## src/rtl/status_clear_cdc_mc_pkg.sv

```systemverilog
// status_cdc_pkg: shared constants and round-robin pick helper for status_clear_cdc_mc; no ports
package status_cdc_pkg;
  localparam int SETTLE_MAX = 15;
  localparam int CNT_W = $clog2(SETTLE_MAX + 1);
  localparam int CH_MAX = 8;
  localparam int NUM_CH_DEF = 2;
  localparam int MASK_W_DEF = 14;
  function automatic logic [CH_MAX-1:0] rr_pick(input logic [CH_MAX-1:0] ready, input logic [2:0] ptr, input int n);
    logic [2:0] j;
    rr_pick = '0;
    for (int i = CH_MAX - 1; i >= 0; i--) begin
      j = 3'((int'(ptr) + i) % n);
      if (i < n && ready[j]) rr_pick = CH_MAX'(1) << j;
    end
  endfunction
endpackage

```

## src/rtl/status_clear_cdc_mc_if.sv

```systemverilog
// status_clear_cdc_mc_if: source toggle/mask/ack handshake plus clear-pulse outputs; master = sources+monitor, slave = CDC block
interface status_clear_cdc_mc_if import status_cdc_pkg::*; #(
  parameter int NUM_CH = NUM_CH_DEF,
  parameter int MASK_W = MASK_W_DEF
);
  logic [NUM_CH-1:0] clr_req_tgl_src;
  logic [NUM_CH*MASK_W-1:0] clr_mask_src;
  logic [NUM_CH-1:0] clr_ack_tgl_hf;
  logic clr_pulse;
  logic [MASK_W-1:0] clr_mask;
  logic [NUM_CH-1:0] clr_src;
  logic busy;
  logic proto_err;
  modport master(output clr_req_tgl_src, clr_mask_src, input clr_ack_tgl_hf, clr_pulse, clr_mask, clr_src, busy, proto_err);
  modport slave(input clr_req_tgl_src, clr_mask_src, output clr_ack_tgl_hf, clr_pulse, clr_mask, clr_src, busy, proto_err);
endinterface

```

## src/rtl/status_clear_cdc_mc_ch.sv

```systemverilog
// status_clr_cdc_ch: one channel (toggle/mask sync, edge detect, settle counter, ack toggle); in tgl_src/mask_src/grant, out ready/pending/mask_sync/ack_tgl/dup_edge
module status_clr_cdc_ch import status_cdc_pkg::*; #(
  parameter int MASK_W = MASK_W_DEF,
  parameter int SYNC_STAGES = 2,
  parameter int SETTLE = 2
) (
  input  logic HF_CLK,
  input  logic NRST_sync,
  input  logic tgl_src,
  input  logic [MASK_W-1:0] mask_src,
  input  logic grant,
  output logic ready,
  output logic pending,
  output logic [MASK_W-1:0] mask_sync,
  output logic ack_tgl,
  output logic dup_edge
);
  logic [SYNC_STAGES-1:0] tsync;
  logic [MASK_W-1:0] msync [SYNC_STAGES];
  logic prev, edge_det;
  logic [CNT_W-1:0] cnt;
  assign edge_det = tsync[SYNC_STAGES-1] ^ prev;
  assign dup_edge = edge_det & pending;
  assign ready = pending && cnt == CNT_W'(SETTLE);
  assign mask_sync = msync[SYNC_STAGES-1];
  always_ff @(posedge HF_CLK or negedge NRST_sync)
    if (!NRST_sync) begin
      tsync <= '0;
      for (int i = 0; i < SYNC_STAGES; i++) msync[i] <= '0;
      prev <= 1'b0;
      pending <= 1'b0;
      cnt <= '0;
      ack_tgl <= 1'b0;
    end else begin
      tsync <= {tsync[SYNC_STAGES-2:0], tgl_src};
      msync[0] <= mask_src;
      for (int i = 1; i < SYNC_STAGES; i++) msync[i] <= msync[i-1];
      prev <= tsync[SYNC_STAGES-1];
      pending <= edge_det | (pending & ~grant);
      cnt <= edge_det ? '0 : (pending && cnt != CNT_W'(SETTLE)) ? cnt + 1'b1 : cnt;
      ack_tgl <= ack_tgl ^ grant;
    end
endmodule

```

## src/rtl/status_clear_cdc_mc.sv

```systemverilog
// status_clear_cdc_mc: multi-channel status-clear toggle CDC into HF_CLK with arbiter; ports HF_CLK, NRST_sync, bus (slave: toggles/masks in, acks/pulse/mask/src/busy/proto_err out)
module status_clear_cdc_mc import status_cdc_pkg::*; #(
  parameter int NUM_CH = NUM_CH_DEF,
  parameter int MASK_W = MASK_W_DEF,
  parameter int SYNC_STAGES = 2,
  parameter int SETTLE = 2,
  parameter int MERGE = 0
) (
  input logic HF_CLK,
  input logic NRST_sync,
  status_clear_cdc_mc_if.slave bus
);
  logic [NUM_CH-1:0] ready, pending, dup, grant;
  logic [MASK_W-1:0] msync [NUM_CH];
  logic [MASK_W-1:0] gmask;
  logic [CH_MAX-1:0] rr;
  logic [2:0] ptr, ptr_nxt;
  for (genvar c = 0; c < NUM_CH; c++) begin : g_ch
    status_clr_cdc_ch #(.MASK_W(MASK_W), .SYNC_STAGES(SYNC_STAGES), .SETTLE(SETTLE)) u_ch (
      .HF_CLK(HF_CLK),
      .NRST_sync(NRST_sync),
      .tgl_src(bus.clr_req_tgl_src[c]),
      .mask_src(bus.clr_mask_src[c*MASK_W +: MASK_W]),
      .grant(grant[c]),
      .ready(ready[c]),
      .pending(pending[c]),
      .mask_sync(msync[c]),
      .ack_tgl(bus.clr_ack_tgl_hf[c]),
      .dup_edge(dup[c])
    );
  end
  assign bus.busy = |pending;
  // pointer names the channel the next round-robin search starts from
  always_comb begin
    rr = rr_pick(CH_MAX'(ready), ptr, NUM_CH);
    grant = MERGE != 0 ? ready : rr[NUM_CH-1:0];
    gmask = '0;
    ptr_nxt = ptr;
    for (int i = 0; i < NUM_CH; i++) begin
      gmask = gmask | (grant[i] ? msync[i] : '0);
      ptr_nxt = grant[i] ? 3'((i + 1) % NUM_CH) : ptr_nxt;
    end
  end
  always_ff @(posedge HF_CLK or negedge NRST_sync)
    if (!NRST_sync) begin
      bus.clr_pulse <= 1'b0;
      bus.clr_mask <= '0;
      bus.clr_src <= '0;
      bus.proto_err <= 1'b0;
      ptr <= '0;
    end else begin
      bus.clr_pulse <= |grant;
      if (|grant) begin
        bus.clr_mask <= gmask;
        bus.clr_src <= grant;
        ptr <= ptr_nxt;
      end
      bus.proto_err <= bus.proto_err | (|dup);
    end
endmodule

```

## src/flat_wrapper.sv

```systemverilog
// flat-port wrapper written by rule: the top's interface ports become plain ports
module status_clear_cdc_mc_flat import status_cdc_pkg::*;
#(
  parameter int NUM_CH = NUM_CH_DEF,
  parameter int MASK_W = MASK_W_DEF,
  parameter int SYNC_STAGES = 2,
  parameter int SETTLE = 2,
  parameter int MERGE = 0
)
  (HF_CLK, NRST_sync, bus_clr_req_tgl_src, bus_clr_mask_src, bus_clr_ack_tgl_hf, bus_clr_pulse, bus_clr_mask, bus_clr_src, bus_busy, bus_proto_err);
  status_clear_cdc_mc_if #(.NUM_CH(NUM_CH), .MASK_W(MASK_W)) bus_i ();
  input logic HF_CLK;
  input logic NRST_sync;
  input wire logic [$bits(bus_i.clr_req_tgl_src)-1:0] bus_clr_req_tgl_src;
  input wire logic [$bits(bus_i.clr_mask_src)-1:0] bus_clr_mask_src;
  output wire logic [$bits(bus_i.clr_ack_tgl_hf)-1:0] bus_clr_ack_tgl_hf;
  output wire logic [$bits(bus_i.clr_pulse)-1:0] bus_clr_pulse;
  output wire logic [$bits(bus_i.clr_mask)-1:0] bus_clr_mask;
  output wire logic [$bits(bus_i.clr_src)-1:0] bus_clr_src;
  output wire logic [$bits(bus_i.busy)-1:0] bus_busy;
  output wire logic [$bits(bus_i.proto_err)-1:0] bus_proto_err;
  assign bus_i.clr_req_tgl_src = bus_clr_req_tgl_src;
  assign bus_i.clr_mask_src = bus_clr_mask_src;
  assign bus_clr_ack_tgl_hf = bus_i.clr_ack_tgl_hf;
  assign bus_clr_pulse = bus_i.clr_pulse;
  assign bus_clr_mask = bus_i.clr_mask;
  assign bus_clr_src = bus_i.clr_src;
  assign bus_busy = bus_i.busy;
  assign bus_proto_err = bus_i.proto_err;
  status_clear_cdc_mc #(.NUM_CH(NUM_CH), .MASK_W(MASK_W), .SYNC_STAGES(SYNC_STAGES), .SETTLE(SETTLE), .MERGE(MERGE)) u_core (.HF_CLK(HF_CLK), .NRST_sync(NRST_sync), .bus(bus_i));
endmodule
```

## config.mk

```make
export PLATFORM = ihp-sg13g2
export DESIGN_NAME = status_clear_cdc_mc_flat
export DESIGN_NICKNAME = d
export VERILOG_FILES = /design/src/rtl/status_clear_cdc_mc_pkg.sv /design/src/rtl/status_clear_cdc_mc_if.sv /design/src/rtl/status_clear_cdc_mc_ch.sv /design/src/rtl/status_clear_cdc_mc.sv /design/src/flat_wrapper.sv
export SDC_FILE = /design/constraint.sdc
export NUM_CORES = 1
export LEC_CHECK = 0
export BUFFER_PORTS_ARGS = -buffer_cell sg13g2_buf_4
export CORE_MARGIN = 20
export CORE_UTILIZATION = 50
export CTS_BUF_LIST = sg13g2_buf_16
export DETAILED_ROUTE_END_ITERATION = 7
export PLACE_DENSITY = 0.75
export SLEW_MARGIN = 10
export SYNTH_ARGS = -nofsm -noshare
export SYNTH_HDL_FRONTEND = slang
export SYNTH_SLANG_ARGS = --single-unit
```

## constraint.sdc

```tcl
create_clock -name HF_CLK -period 2.2 [get_ports HF_CLK]
set_input_delay 0.55 -clock HF_CLK [delete_from_list [all_inputs] [get_ports HF_CLK]]
set_output_delay 0.55 -clock HF_CLK [all_outputs]
set_load 0.02 [all_outputs]
```

## ihp-sg13g2_excerpts/config.mk

```make
# Excerpt of ihp-sg13g2/config.mk
# The design's config.mk overrides what is set with ?=.
export DONT_USE_CELLS += \
sg13g2_lgcp_1 \
sg13g2_sighold \
sg13g2_slgcp_1 \
sg13g2_dfrbp_2
export IO_PLACER_V ?= Metal2
export IO_PLACER_H ?= Metal3
export MIN_ROUTING_LAYER    ?= Metal2
export MAX_ROUTING_LAYER    ?= Metal5
```

## ihp-sg13g2_excerpts/tech.lef

```lef
# Excerpt of ihp-sg13g2/lef/sg13g2_tech.lef
LAYER Metal2
  TYPE ROUTING ;
  DIRECTION VERTICAL ;
  PITCH 0.48 ;
  WIDTH 0.20 ;
END Metal2
LAYER Metal3
  TYPE ROUTING ;
  DIRECTION HORIZONTAL ;
  PITCH 0.42 ;
  WIDTH 0.20 ;
END Metal3
LAYER Metal4
  TYPE ROUTING ;
  DIRECTION VERTICAL ;
  PITCH 0.48 ;
  WIDTH 0.20 ;
END Metal4
LAYER Metal5
  TYPE ROUTING ;
  DIRECTION HORIZONTAL ;
  PITCH 0.42 ;
  WIDTH 0.20 ;
END Metal5
# Excerpt of ihp-sg13g2/lef/sg13g2_stdcell.lef
SITE CoreSite
  CLASS CORE ;
  SIZE 0.48 BY 3.78 ;
END CoreSite
```

## ihp-sg13g2_excerpts/setRC.tcl

```tcl
# Excerpt of ihp-sg13g2/setRC.tcl
# kohm/um and pF/um, for estimates until the routed wires are extracted.
set_layer_rc -layer Metal2 -resistance 2.53519E-03 -capacitance 1.69121E-04
set_layer_rc -layer Metal3 -resistance 1.54329E-03 -capacitance 1.82832E-04
set_layer_rc -layer Metal4 -resistance 6.31424E-04 -capacitance 1.66454E-04
set_layer_rc -layer Metal5 -resistance 6.84051E-04 -capacitance 8.57431E-05
set_wire_rc -signal -resistance 2.07259E-03 -capacitance 1.73072E-04
set_wire_rc -clock -resistance 2.48603E-03 -capacitance 1.44812E-04
```

## ihp-sg13g2_excerpts/cells.lib

```liberty
/* Parts of the Liberty data used for synthesis and timing (excerpt, values as in the source). It
   holds, for a selection of cell families, the type with the most instances after synthesis of the
   first run. Some cells of the worst setup path after layout of the first run are included. Some of
   that path's arcs have their delay table, with only the index points near the path's slews and
   loads. Everything else is left out. */
/* ihp-sg13g2/lib/sg13g2_stdcell_typ_1p20V_25C.lib */
library (sg13g2_stdcell_typ_1p20V_25C) {
  delay_model : table_lookup;
  capacitive_load_unit (1,pf);
  leakage_power_unit : "1pW";
  time_unit : "1ns";
  voltage_unit : "1V";
  input_threshold_pct_fall : 50;
  input_threshold_pct_rise : 50;
  nom_temperature : 25;
  nom_voltage : 1.2;
  output_threshold_pct_fall : 50;
  output_threshold_pct_rise : 50;
  slew_lower_threshold_pct_fall : 20;
  slew_lower_threshold_pct_rise : 20;
  slew_upper_threshold_pct_fall : 80;
  slew_upper_threshold_pct_rise : 80;
  operating_conditions (sg13g2_stdcell_typ_1p20V_25C) {
    process : 1;
    temperature : 25;
    voltage : 1.2;
  }
  lu_table_template (TIMING_DELAY_7x7ds1) {
    variable_1 : input_net_transition;
    variable_2 : total_output_net_capacitance;
  }
  cell (sg13g2_buf_1) {
    area : 7.2576;
    pin (X) {
      direction : "output";
      function : "A";
      timing () {
        related_pin : "A";
        timing_sense : positive_unate;
        timing_type : combinational;
        cell_fall (TIMING_DELAY_7x7ds1) {
          index_1 ("0.0186, 0.0966, 0.174, 0.3294, 0.6408, 1.263");
          index_2 ("0.001, 0.0234, 0.039");
          values ( \
            "0.0526983, 0.107891, 0.142774", \
            "0.0854813, 0.142136, 0.177085", \
            "0.105421, 0.163464, 0.198522", \
            "0.132725, 0.194589, 0.229552", \
            "0.16867, 0.237272, 0.27227", \
            "0.212305, 0.292907, 0.329177" \
          );
        }
      }
    }
    pin (A) {
      direction : "input";
      capacitance : 0.00226339;
    }
  }
  cell (sg13g2_dfrbpq_1) {
    area : 48.9888;
    cell_leakage_power : 510.516;
    pin (Q) {
      direction : "output";
      function : "IQ";
      timing () {
        related_pin : "CLK";
        timing_sense : non_unate;
        timing_type : rising_edge;
        cell_rise (TIMING_DELAY_7x7ds1) {
          index_1 ("0.0186, 0.0966, 0.174");
          index_2 ("0.001, 0.0234, 0.039");
          values ( \
            "0.156312, 0.221556, 0.264872", \
            "0.193883, 0.259702, 0.303134", \
            "0.219552, 0.28525, 0.328671" \
          );
        }
      }
    }
    pin (CLK) {
      direction : "input";
      capacitance : 0.00276968;
    }
    pin (D) {
      direction : "input";
      capacitance : 0.00141962;
    }
    pin (RESET_B) {
      direction : "input";
      capacitance : 0.00508666;
    }
    ff (IQ,IQN) {
      clear : "RESET_B'";
      clocked_on : "CLK";
      next_state : "D";
    }
  }
  cell (sg13g2_nand3_1) {
    area : 9.072;
    cell_leakage_power : 87.1848;
    pin (Y) {
      direction : "output";
      function : "!(A*B*C)";
      timing () {
        related_pin : "B";
        timing_sense : negative_unate;
        timing_type : combinational;
        cell_fall (TIMING_DELAY_7x7ds1) {
          index_1 ("0.0186, 0.0966");
          index_2 ("0.001, 0.0234");
          values ( \
            "0.0533148, 0.188643", \
            "0.0793009, 0.223065" \
          );
        }
      }
      timing () {
        related_pin : "C";
        timing_sense : negative_unate;
        timing_type : combinational;
        cell_rise (TIMING_DELAY_7x7ds1) {
          index_1 ("0.0186, 0.0966");
          index_2 ("0.001, 0.0234");
          values ( \
            "0.0313866, 0.0958941", \
            "0.0617536, 0.139592" \
          );
        }
      }
    }
    pin (A) {
      direction : "input";
      capacitance : 0.00287977;
    }
    pin (B) {
      direction : "input";
      capacitance : 0.00300949;
    }
    pin (C) {
      direction : "input";
      capacitance : 0.00297917;
    }
  }
  cell (sg13g2_nand4_1) {
    area : 10.8864;
    pin (Y) {
      direction : "output";
      function : "!(A*B*C*D)";
      timing () {
        related_pin : "C";
        timing_sense : negative_unate;
        timing_type : combinational;
        cell_fall (TIMING_DELAY_7x7ds1) {
          index_1 ("0.0186, 0.0966, 0.174");
          index_2 ("0.0234, 0.039");
          values ( \
            "0.257114, 0.379621", \
            "0.287102, 0.410026", \
            "0.31317, 0.436788" \
          );
        }
      }
    }
    pin (A) {
      direction : "input";
      capacitance : 0.00287103;
    }
    pin (B) {
      direction : "input";
      capacitance : 0.00301034;
    }
    pin (C) {
      direction : "input";
      capacitance : 0.00302907;
    }
    pin (D) {
      direction : "input";
      capacitance : 0.00299934;
    }
  }
  cell (sg13g2_nor2_1) {
    area : 7.2576;
    cell_leakage_power : 82.9235;
    pin (Y) {
      direction : "output";
      function : "!(A+B)";
    }
    pin (A) {
      direction : "input";
      capacitance : 0.00304068;
    }
    pin (B) {
      direction : "input";
      capacitance : 0.00291906;
    }
  }
  cell (sg13g2_nor2b_2) {
    area : 12.7008;
    pin (Y) {
      direction : "output";
      function : "!(A+!B_N)";
      timing () {
        related_pin : "B_N";
        timing_sense : positive_unate;
        timing_type : combinational;
        cell_rise (TIMING_DELAY_7x7ds1) {
          index_1 ("0.0966, 0.174");
          index_2 ("0.001, 0.0468");
          values ( \
            "0.116584, 0.252127", \
            "0.14183, 0.278166" \
          );
        }
      }
    }
    pin (A) {
      direction : "input";
      capacitance : 0.00567165;
    }
    pin (B_N) {
      direction : "input";
      capacitance : 0.00268047;
    }
  }
  cell (sg13g2_xor2_1) {
    area : 14.5152;
    cell_leakage_power : 184.817;
    pin (X) {
      direction : "output";
      function : "(A^B)";
    }
    pin (A) {
      direction : "input";
      capacitance : 0.00574527;
    }
    pin (B) {
      direction : "input";
      capacitance : 0.00513561;
    }
  }
}
```

# --- Word level (Yosys, flattened, before mapping) ---
# Cells that the tools add are included.
# W data, S select, Z words.
totals:
  word_cells: 70
  reg_bits: 93
  output_inout_bits: 21
  mem_count: 0
  mem_bits_ro: 0
  input_bits: 32
  latchBits: 0
  mem_bits_rw: 0
classes:
  n_bitwise: 15
  mul: 0
  mux: 14
  div: 0
  order_cmp: 2
  n_reduce_logical: 11
  eq_ne: 4
  shifts: 2
  add_sub_neg: 3
op_table:
  columns: ["op", "count"]
  rows:
  - ["$mux W14", 2]
  - ["$mux W4", 4]
  - ["$or A14 B14 Y14", 1]
  - ["$add A4 B1 Y4 const B", 2]
  - ["$eq A4 B2 Y1 const B", 2]
  - ["$ne A4 B2 Y1 const B", 2]
  - ["$reduce_bool A2 Y1", 3]
  - ["$reduce_or A2 Y1", 3]
  - ["$mux W1", 5]
  - ["$and A1 B1 Y1", 4]
  - ["$logic_and A1 B1 Y1", 4]
  - ["$lt A1 B4 Y1 const B", 1]
  - ["$lt A3 B4 Y1 const B", 1]
  - ["$mux W2", 2]
  - ["$xor A1 B1 Y1", 4]
  - ["$or A1 B1 Y1", 3]
  - ["$shl A1 B3 Y2 const A", 1]
  - ["$bmux W1 S2", 1]
  - ["$not A1 Y1", 2]
  - ["$reduce_and A2 Y1", 1]
  - ["$shl A1 B1 Y2 const A", 1]
  - ["$add A1 B1 Y1 const B", 1]
  - ["$and A1 B1 Y1 const A", 1]

# --- Longest topological paths before layout ---
# Gate-level depths: netlist of the first run.
depth:
  ltp_word: 9
  ltp_mapped: 6

# --- By module ---
# A second synthesis of the first run with hierarchy kept.
unflattened:
  cells_unflattened: 252
  hier_area_um2: 6031.1
modules_own_cells:
  columns: ["module", "seq_area_each_um2", "cells_per_inst", "area_each_um2", "n_inst"]
  rows:
  - ["status_clr_cdc_ch", 1812.6, 72, 2122.8, 2]
  - ["status_clear_cdc_mc", 930.8, 108, 1785.4, 1]

# --- Worst setup path after synthesis of the first run ---
# OpenSTA, ideal clock, no wires.
synth_path:
  path_type: "flip-flop to output port"
  start: "register u_core.g_ch[1].u_ch.pending"
  end: "output bus_busy"
  setup_slack_ps: 1277
  n_path_buf: 0
  required_ps: 1650
  stages_incl_launch_ff: 2
  arrival_time_ps: 373
  path_cell_list: "dfrbpq_1 or2_2"
synth_via:
  elab_chain_len: 1
synth_rtl:
  columns: ["item", "line_no", "rtl"]
  rows:
  - ["start: declaration", "status_clear_cdc_mc_ch.sv:13", "output logic pending,"]
  - ["start signal: assignment", "status_clear_cdc_mc_ch.sv:39", "pending <= edge_det | (pending & ~grant);"]
  - ["$reduce_or A2 Y1", "status_clear_cdc_mc.sv:32", "assign bus.busy = |pending;"]
  - ["end: declaration", "flat_wrapper.sv:20", "output wire logic [$bits(bus_i.busy)-1:0] bus_busy;"]
# No other way between the ends.

# --- Worst setup path in the final report of the first run ---
layout_path:
  start: "register u_core.g_ch[1].u_ch.pending"
  end: "register u_core.bus.clr_mask[5] (netlist name)"
layout_via:
  elab_chain_len: 7
  word_cells_on_any_way: 11
  classes_between: "mux: 8; bitwise: 1; reduce/logical: 2"
layout_rtl:
  columns: ["item", "line_no", "rtl"]
  rows:
  - ["$logic_and A1 B1 Y1 *", "status_clear_cdc_mc_ch.sv:24", "assign ready = pending && cnt == CNT_W'(SETTLE);"]
  - ["$bmux W1 S2", "status_clear_cdc_mc_pkg.sv:13", "if (i < n && ready[j]) rr_pick = CH_MAX'(1) << j;"]
  - ["$mux W1 (implied by the code)", "status_clear_cdc_mc_pkg.sv:13", null]
  - ["$mux W2", "status_clear_cdc_mc_pkg.sv:13", null]
  - ["$mux W2 *", "status_clear_cdc_mc_pkg.sv:13", null]
  - ["$mux W14", "status_clear_cdc_mc.sv:40", "gmask = gmask | (grant[i] ? msync[i] : '0);"]
  - ["$or A14 B14 Y14", "status_clear_cdc_mc.sv:40", null]
# Every way passes the cells marked *; elsewhere a longest branch is shown, timed or not. The select of a mux whose other input is x is not followed.
# A chain may end at the register's enable or synchronous reset.

# --- Cells and area after synthesis of the first run, for the excerpt's cell types ---
synth_cell_usage:
  columns: ["cell_type", "count", "total_area_um2"]
  rows:
  - ["dfrbpq_1", 93, 4556.0]
  - ["nand3_1", 60, 544.3]
  - ["nor2_1", 8, 58.1]
  - ["xor2_1", 6, 87.1]
  - ["nor2b_2", 4, 50.8]
  - ["nand4_1", 3, 32.7]
  - ["buf_1", 2, 14.5]
  - ["other types (18)", 44, 544.3]
  - ["total", 220, 5887.7]

# --- Cell delays on the worst setup path of the routed design of the first run ---
# Loads are pin plus wire capacitance. Wire resistance can move a delay away from a plain table lookup.
layout_path_start:
  path_type: "flip-flop to flip-flop"
  launch_clk_at_ns: 0.2088
layout_arcs:
  columns: ["cell_type", "pins", "edges", "input_wire_delay_ns", "in_slew_ns", "fanout", "load_cap_pF", "arc_delay_ns"]
  rows:
  - ["dfrbpq_1", "CLK -> Q", "rise -> rise", 0.0000, 0.0237, 8, 0.0334, 0.2517]
  - ["nor2b_2", "B_N -> Y", "rise -> rise", 0.0002, 0.1407, 4, 0.0166, 0.1771]
  - ["nand4_1", "C -> Y", "rise -> fall", 0.0002, 0.0899, 8, 0.0360, 0.3835]
  - ["buf_1", "A -> X", "fall -> fall", 0.0002, 0.4117, 2, 0.0087, 0.1642]
  - ["buf_1", "A -> X", "fall -> fall", 0.0001, 0.0469, 4, 0.0181, 0.1071]
  - ["nand3_1", "C -> Y", "fall -> rise", 0.0002, 0.0646, 1, 0.0044, 0.0602]
  - ["nand3_1", "B -> Y", "rise -> fall", 0.0000, 0.0558, 1, 0.0029, 0.0777]
layout_path_end:
  arrival_time_ns: 1.4312
  required_ns: 2.2813
  setup_slack_ns: 0.8500

==> impl_metrics.tcl, run 1 <==
set metrics [dict create \
    drtIter0Drc 73 \
    clk_pin_slew_ps 20 \
    ir_drop_v 0.00500 \
    grt_usage_pct 5.29 \
    leakagePower_uw 0.293 \
    cts_tree "done" \
    synthCells 220 \
    cts_buffers 17 \
    cts_root_buf "buf_16" \
    ys_types 25 \
    sw_frac_of_total_pct 19.7 \
    status "finished with violations" \
    p_clk_share_pct 30.5 \
    fin_nets 338 \
    n_tap_cell 0 \
    slew_viol_final 0 \
    arrival_ps 1430 \
    hold_buffers 0 \
    yosys.area.top_type_share_pct 77.4 \
    cts_setup_buffers 0 \
    vias 1756 \
    power_frac_seq_pct 53.5 \
    io_buffers 52 \
    ys_ff_latch 93 \
    dr.pass1.iters 4 \
    netlist_area_mm2 0.00589 \
    avgRoutedWirePerCell_um 25.4 \
    final_min_period_over_clock_period_pct 61.4 \
    grt_max_degree 17 \
    tightest_slew_ps 412 \
    final_core_util_pct 67.1 \
    grt_pass1_vias 1909 \
    synth_seq_area_share_pct 77.4 \
    final_area_mm2 0.00740 \
    combinationalPowerShare_pct 16.0 \
    cp-start-kind "flip-flop" \
    fin_crit_ps 1350 \
    routed_wl_mm 7.78 \
    place_hpwl_mm 5.92 \
    crit_fanout 8 \
    rsz0062_at_grt "no" \
    hold_viol 0 \
    die_area_mm2 0.0221 \
    cp_data_required_time_ps 2280 \
    cellPowerDensity_mw_per_mm2 698 \
    drv_fanout 1 \
    dpl-instance-area_mm2 0.00661 \
    synth.largest_area_cell "dfrbpq_1" \
    cp-end-kind "flip-flop" \
    place_inst 287 \
    die_h_um 149 \
    ios 53 \
    syn_area_per_cell_um2 26.8 \
    hold_path_class "reg2reg" \
    tns_ps 0 \
    yosysWarnings 1 \
    die_x_um 149 \
    gp_congestion 0.501 \
    synth_fp_nets 252 \
    ant_nets 0 \
    synthTopCellsByArea "dfrbpq_1 (77%), nand3_1 (9.2%), buf_8 (2.0%)" \
    grt_pass1_wl_mm 12.4 \
    fmax_ghz 0.741 \
    violations "max-fanout violations" \
    avgViaCountPerCell 5.72 \
    final_cells 307 \
    drive_gt1_share_pct 26.1 \
    cts_sinks 93 \
    whs_ps 191 \
    critical_path_class "reg2reg" \
    post_cts_resized 0 \
    cts_max_level 4 \
    slew-limit-headroom_pct 83.6 \
    antenna_found_initial 0 \
    diodes 0 \
    clock_skew_ps 4.21 \
    drv_cap 0 \
    start_util_pct 53.4 \
    power_switching_uw 1020 \
    area_growth_pct 25.6 \
    insertion_delay_ps 210 \
    overflow 0 \
    intPower_uw 4150 \
    cts.path.max_buffers 2 \
    finalSetupViolCount 0 \
    core.rowCount 27 \
    route.detailed.drc 0 \
    design.core.area_mm2 0.0110 \
    synth_ff_type "dfrbpq_1" \
]
Yosys cell counts, types with 3 or more instances:
library cell and count:
buf_8 5, xnor2_1 4, nand2_1 6, nand3_1 60, buf_2 3, inv_1 4
nor2_1 8, o21ai_1 3, xor2_1 6, buf_4 3, nor2b_2 4, nand4_1 3
dfrbpq_1 93
layer usage:
metal   vias up  routed length, um  track usage (%)
Metal5        -                  0                0
Metal1      990                  -                -
Metal2      755               4760             14.4
Metal4        0                 56                0
Metal3       11               2970             7.62
kinds of logic after synthesis:
group / Yosys count / share of synthesized area, %
flip-flops: 93 / 77.4
AND/OR/NAND/NOR: 90 / 14.0
buffers and inverters: 19 / 4.78
XOR/XNOR: 10 / 2.47
AO/OA/AOI/OAI: 8 / 1.39
layout by cell type (no fill, tap or decap), types with 3 or more instances in the layout:
master,netlist,layout
o21ai_1,3,3
xor2_1,6,6
nor2b_2,4,4
buf_4,3,52
nand4_1,3,3
nor2_1,8,8
xnor2_1,4,4
buf_16,1,17
buf_2,3,3
dfrbpq_1,93,93
buf_1,2,26
inv_1,4,7
nand2_1,6,6
nand3_1,60,60
sequential cells by signal, indices dropped and copies added (netlist names):
signal                      cells
u_core.g_ch.u_ch.mask_sync     28
u_core.g_ch.u_ch.msync         28
u_core.bus.clr_mask            14
u_core.g_ch.u_ch.cnt            8
u_core.g_ch.u_ch.tsync          4
u_core.bus.clr_src              2
u_core.g_ch.u_ch.ack_tgl        2
u_core.g_ch.u_ch.pending        2
u_core.g_ch.u_ch.prev           2
u_core.bus.clr_pulse            1
u_core.bus.proto_err            1
u_core.ptr                      1
power by group through the flow:
stage | combinational, uW | clock, uW | sequential, uW
global placement | 818 | 0 | 2780
global route | 912 | 1660 | 2780
floorplan | 529 | 0 | 2820
detailed placement | 834 | 0 | 2780
finish | 828 | 1580 | 2760
CTS | 840 | 1600 | 2770
stage by stage:
step	total power (uW)	setup slack [ps]
after global routing	5360	732
after CTS	5210	844
after floorplan	3350	1280
final	5170	850
after detailed placement	3610	859
after global placement	3590	893
worst paths after layout:
path / start / to / slack, ps / depth (start not counted)
hold / removal: u_core.g_ch[1].u_ch.tsync[0] / u_core.g_ch[1].u_ch.tsync[1] / 190 / 0
hold reg to reg: u_core.g_ch[1].u_ch.tsync[0] / u_core.g_ch[1].u_ch.tsync[1] / 190 / 0
max in group asynchronous: NRST_sync / u_core.g_ch[0].u_ch.mask_sync[13] / 1090 / 4
setup / recovery: u_core.g_ch[1].u_ch.pending / u_core.bus.clr_mask[5] / 850 / 6
setup reg to reg: u_core.g_ch[1].u_ch.pending / u_core.bus.clr_mask[5] / 850 / 6
min in group asynchronous: NRST_sync / u_core.g_ch[0].u_ch.msync[23] / 650 / 2
cell type report:
class | instances | area, um^2
clock buffer | 17 | 771
fill | 489 | 3630
inverter | 5 | 32.7
sequential | 93 | 4560
timing repair buffer | 81 | 971
multi-input combinational | 108 | 1050
clock inverter | 3 | 16.3
worst max-delay path: stages, from the launching register on:
cell      delay, ps
dfrbpq_1        250
nor2b_2         180
nand4_1         380
buf_1           160
buf_1           110
nand3_1          60
nand3_1          80
Note: power is estimated with default switching activity, not from simulation.
==> inputs of run 2 (changes only) <==
--- a/config.mk
+++ b/config.mk
@@ -7,10 +7,10 @@
 export LEC_CHECK = 0
 export BUFFER_PORTS_ARGS = -buffer_cell sg13g2_buf_4
 export CORE_MARGIN = 20
-export CORE_UTILIZATION = 50
+export CORE_UTILIZATION = 49
 export CTS_BUF_LIST = sg13g2_buf_16
 export DETAILED_ROUTE_END_ITERATION = 7
-export PLACE_DENSITY = 0.75
+export PLACE_DENSITY = 0.77
 export SLEW_MARGIN = 10
 export SYNTH_ARGS = -nofsm -noshare
 export SYNTH_HDL_FRONTEND = slang
==> constraint.sdc (replaced) <==
create_clock -name HF_CLK -period 1.19 [get_ports HF_CLK]
set_input_delay 0.2975 -clock HF_CLK [delete_from_list [all_inputs] [get_ports HF_CLK]]
set_output_delay 0.2975 -clock HF_CLK [all_outputs]
set_load 0.02 [all_outputs]
==> impl_metrics.tcl, run 2 (synthesized netlist as in run 1, its figures left out) <==
set metrics [dict create \
    insertion_delay_ps 210 \
    layout_commonest_cell "dfrbpq_1" \
    cts_tree "done" \
    ir_drop_v 0.00871 \
    io_buffers 52 \
    final_min_period_over_clock_period_pct 91.5 \
    dr_wl_metal3_mm 3.02 \
    final_cell_mix "dfrbpq_1 (93), nand3_1 (60), buf_4 (53)" \
    final_cells 316 \
    die_x_um 150 \
    cp_data_required_time_ps 1280 \
    avgRoutedWirePerCell_um 25.5 \
    cp-start-kind "flip-flop" \
    cts_buffers 17 \
    dr.pass1.iters 4 \
    die_area_mm2 0.0224 \
    overflow 0 \
    post_cts_resized 0 \
    cellPowerDensity_mw_per_mm2 1290 \
    fillCellCount 507 \
    area_growth_pct 27.9 \
    grt_max_degree 17 \
    seq_area_mm2 0.00456 \
    tightest_slew_ps 256 \
    layout_setup_ws_ps 101 \
    dpl-instance-area_mm2 0.00673 \
    place_inst 295 \
    core.rowCount 28 \
    die_h_um 150 \
    gp_congestion 0.493 \
    grt_pass1_wl_mm 12.8 \
    vias 1820 \
    rsz0062_at_grt "no" \
    crit_fanout 8 \
    route.detailed.drc 0 \
    hold_buffers 0 \
    cts.path.max_buffers 2 \
    arrival_ps 1180 \
    cts_sinks 93 \
    start_util_pct 50.8 \
    n_tap_cell 0 \
    drive_gt1_share_pct 28.2 \
    multi_input_area_mm2 0.00105 \
    cts_max_level 4 \
    ant_nets 0 \
    diodes 0 \
    ios 53 \
    routed_wl_mm 8.05 \
    fin_crit_ps 1090 \
    hold_path_class "in2reg" \
    design.core.area_mm2 0.0116 \
    slew_viol_final 0 \
    leakagePower_uw 0.326 \
    status "finished with violations" \
    violations "max-fanout violations" \
    drv_fanout 1 \
    wl_metal2_mm 4.85 \
    finalSetupViolCount 0 \
    critical_path_class "reg2reg" \
    hold_viol 0 \
    antenna_found_initial 0 \
    grt_usage_pct 5.34 \
    clk_pin_slew_ps 20 \
    wl_metal4_um 179 \
    avgViaCountPerCell 5.76 \
    final_area_mm2 0.00753 \
    fin_nets 347 \
    cp-end-kind "flip-flop" \
    tns_ps 0 \
    fmax_ghz 0.919 \
    whs_ps 173 \
    drtIter0Drc 85 \
    drv_cap 0 \
    cts_root_buf "buf_16" \
    place_ws_ps 78.3 \
    slew-limit-headroom_pct 89.8 \
    clock_skew_ps 7.85 \
    grt_pass1_vias 1955 \
    place_hpwl_mm 6.16 \
]
run 2: cell types whose count changed in the layout (fill, tap and decap cells not counted), sizes merged:
cell  previous run  this run
buf             98       107
run 2: layout make-up:
class | count | area share (%)
Timing Repair Buffer | 90 | 14.6
Clock inverter | 3 | 0.217
Multi-Input combinational cell | 108 | 14.0
Inverter | 5 | 0.434
Clock buffer | 17 | 10.2
Sequential cell | 93 | 60.5
run 2: what timing repair did:
item / 4_1_cts / 5_1_grt
endpoints found under the setup margin: 0 / 13
setup buffers: 0 / 1
endpoints found under the hold margin: 0 / 0
run 2: path summary, 6_finish.rpt:
path                                               startpoint                               end  slack [ps]  depth (start not counted)
max in group asynchronous                           NRST_sync     u_core.g_ch[0].u_ch.msync[16]         520                          3
worst max-delay path               u_core.g_ch[1].u_ch.cnt[1]           u_core.bus.clr_mask[12]         100                          5
worst max register to register     u_core.g_ch[1].u_ch.cnt[1]           u_core.bus.clr_mask[12]         100                          5
worst min-delay path                      bus_clr_mask_src[6]     u_core.g_ch[0].u_ch.msync[20]         170                          1
worst min register to register  u_core.g_ch[0].u_ch.msync[21]  u_core.g_ch[0].u_ch.mask_sync[7]         180                          0
min in group asynchronous                           NRST_sync      u_core.g_ch[0].u_ch.tsync[1]         420                          2
run 2: power breakdown:
part           switching, uW  internal (uW)  total [uW]
clock                    856           2070        2920
combinational            901            821        1720
sequential               192           4890        5080
run 2: through the flow:
stage          util [%]  power [uW]
3_3_place_gp       58.1        6740
3_5_place_dp       58.1        6810
2_1_floorplan         -        6190
4_1_cts            64.9        9780
6_report           65.0        9720
5_1_grt            65.0       10100
run 2: layer usage:
metal | up-vias | track usage [%] | share of wire, %
Metal1 | 1015 | - | -
Metal2 | 778 | 15.2 | 60
Metal3 | 27 | 7.11 | 38
Metal4 | 0 | 0 | 2.2
Metal5 | - | 0 | 0
run 2: critical path, cell delays in order, from the launching register on:
cell and delay (ps):
dfrbpq_1 230, nor2b_2 170, and3_1 280, buf_1 150, nand3_1 90, nand3_1 50
==> inputs of run 3 (changes only) <==
--- a/config.mk
+++ b/config.mk
@@ -5,7 +5,7 @@
 export SDC_FILE = /design/constraint.sdc
 export NUM_CORES = 1
 export LEC_CHECK = 0
-export BUFFER_PORTS_ARGS = -buffer_cell sg13g2_buf_4
+export BUFFER_PORTS_ARGS = -buffer_cell sg13g2_buf_2
 export CORE_MARGIN = 20
 export CORE_UTILIZATION = 49
 export CTS_BUF_LIST = sg13g2_buf_16
==> impl_metrics.tcl, run 3 (synthesized netlist as in run 1, its figures left out) <==
set metrics [dict create \
    clk_pin_slew_ps 20 \
    layout_commonest_cell "dfrbpq_1" \
    die_x_um 150 \
    top_usage_layer "Metal2" \
    cts_sinks 93 \
    final_cell_mix "dfrbpq_1 (93), buf_2 (63), nand3_1 (60)" \
    area_growth_pct 21.6 \
    cp-end-kind "flip-flop" \
    status "finished with violations" \
    arrival_ps 1180 \
    n_tap_cell 0 \
    cts_buffers 17 \
    tightest_slew_ps 270 \
    cts.path.max_buffers 2 \
    rsz0062_at_grt "no" \
    grt_max_degree 17 \
    grt_usage_pct 5.34 \
    cts_max_level 4 \
    antenna_found_initial 0 \
    cts_setup_buffers 0 \
    place_hpwl_mm 5.71 \
    avgViaCountPerCell 5.79 \
    clock_skew_ps 5.45 \
    vias 1801 \
    grt_pass1_wl_mm 12.8 \
    die_h_um 150 \
    io_buffers 52 \
    hold_buffers 0 \
    hold_viol 0 \
    start_util_pct 50.8 \
    slew_viol_final 0 \
    finalSetupViolCount 0 \
    insertion_delay_ps 210 \
    fin_nets 342 \
    leakagePower_uw 0.339 \
    violations "max-fanout violations" \
    critical_path_class "reg2reg" \
    cp_data_required_time_ps 1280 \
    final_core_util_pct 61.8 \
    core.rowCount 28 \
    drive_gt1_share_pct 28.3 \
    cp-start-kind "flip-flop" \
    fmax_ghz 0.915 \
    ant_nets 0 \
    routed_wl_mm 7.97 \
    diodes 0 \
    route.detailed.drc 0 \
    post_cts_resized 0 \
    cellPowerDensity_mw_per_mm2 1320 \
    crit_fanout 8 \
    overflow 0 \
    die_area_mm2 0.0224 \
    hold_path_class "in2reg" \
    drv_cap 0 \
    tns_ps 0 \
    slew-limit-headroom_pct 89.2 \
    place_ws_ps 108 \
    ios 53 \
    use_metal3_pct 7.75 \
    use_metal4_pct 0 \
    gp_congestion 0.494 \
    fin_crit_ps 1090 \
    drv_fanout 1 \
    cts_tree "done" \
    gr-usage-metal2_pct 14.4 \
    grt_pass1_vias 1989 \
    design.core.area_mm2 0.0116 \
    layout_setup_ws_ps 97.5 \
    dr.pass1.iters 4 \
    cts_root_buf "buf_16" \
    drtIter0Drc 66 \
    avgRoutedWirePerCell_um 25.6 \
    final_min_period_over_clock_period_pct 91.8 \
    ir_drop_v 0.0201 \
]
run 3: changes by cell type in the layout (fill, tap and decap cells not counted), sizes merged:
cell / before / now
buf: 107 / 102
run 3: metal layers:
metal	vias to the layer above	routed length, um
Metal1	1002	-
Metal2	772	4700
Metal3	27	3120
Metal4	0	150
Metal5	-	0
run 3: power by group:
| part | internal (uW) | total (uW) | switching [uW] |
|---|---|---|---|
| Sequential | 4880 | 5070 | 182 |
| Clock | 2060 | 2930 | 860 |
| Combinational | 606 | 1480 | 869 |
| Total | 7560 | 9470 | 1910 |
run 3: critical path, cell delays in order (launching register included):
cell      delay (ps)
dfrbpq_1         220
nor2b_2          170
nand4_1          160
buf_2            140
buf_2            130
nand3_1           70
nand3_1           80
run 3: cell type report:
| type | count | area, um^2 |
|---|---|---|
| flip-flops and latches | 93 | 4560 |
| clock buffers | 17 | 771 |
| inverters | 5 | 32.7 |
| repair buffers | 85 | 731 |
| clock inverters | 3 | 16.3 |
| multi-input cells | 108 | 1050 |
| fillers | 528 | 4430 |
run 3: path summary, 6_finish.rpt:
path	end	slack (ps)	cells after the start	startpoint
worst max-delay path	u_core.bus.clr_mask[9]	100	6	u_core.g_ch[1].u_ch.cnt[1]
worst min-delay path	u_core.g_ch[0].u_ch.msync[26]	170	1	bus_clr_mask_src[12]
worst max register to register	u_core.bus.clr_mask[9]	100	6	u_core.g_ch[1].u_ch.cnt[1]
worst min register to register	u_core.g_ch[0].u_ch.mask_sync[0]	190	0	u_core.g_ch[0].u_ch.msync[14]
max in group asynchronous	u_core.g_ch[0].u_ch.mask_sync[5]	470	3	NRST_sync
min in group asynchronous	u_core.g_ch[0].u_ch.tsync[0]	440	2	NRST_sync
run 3: through the flow:
step	instances	power (uW)	hold WS [ps]	area, um^2
global route	311	9810	150	7160
floorplan	220	6190	184	5890
global placement	291	6500	184	6370
finish	311	9470	172	7160
CTS	311	9530	158	7160
detailed placement	291	6550	184	6370
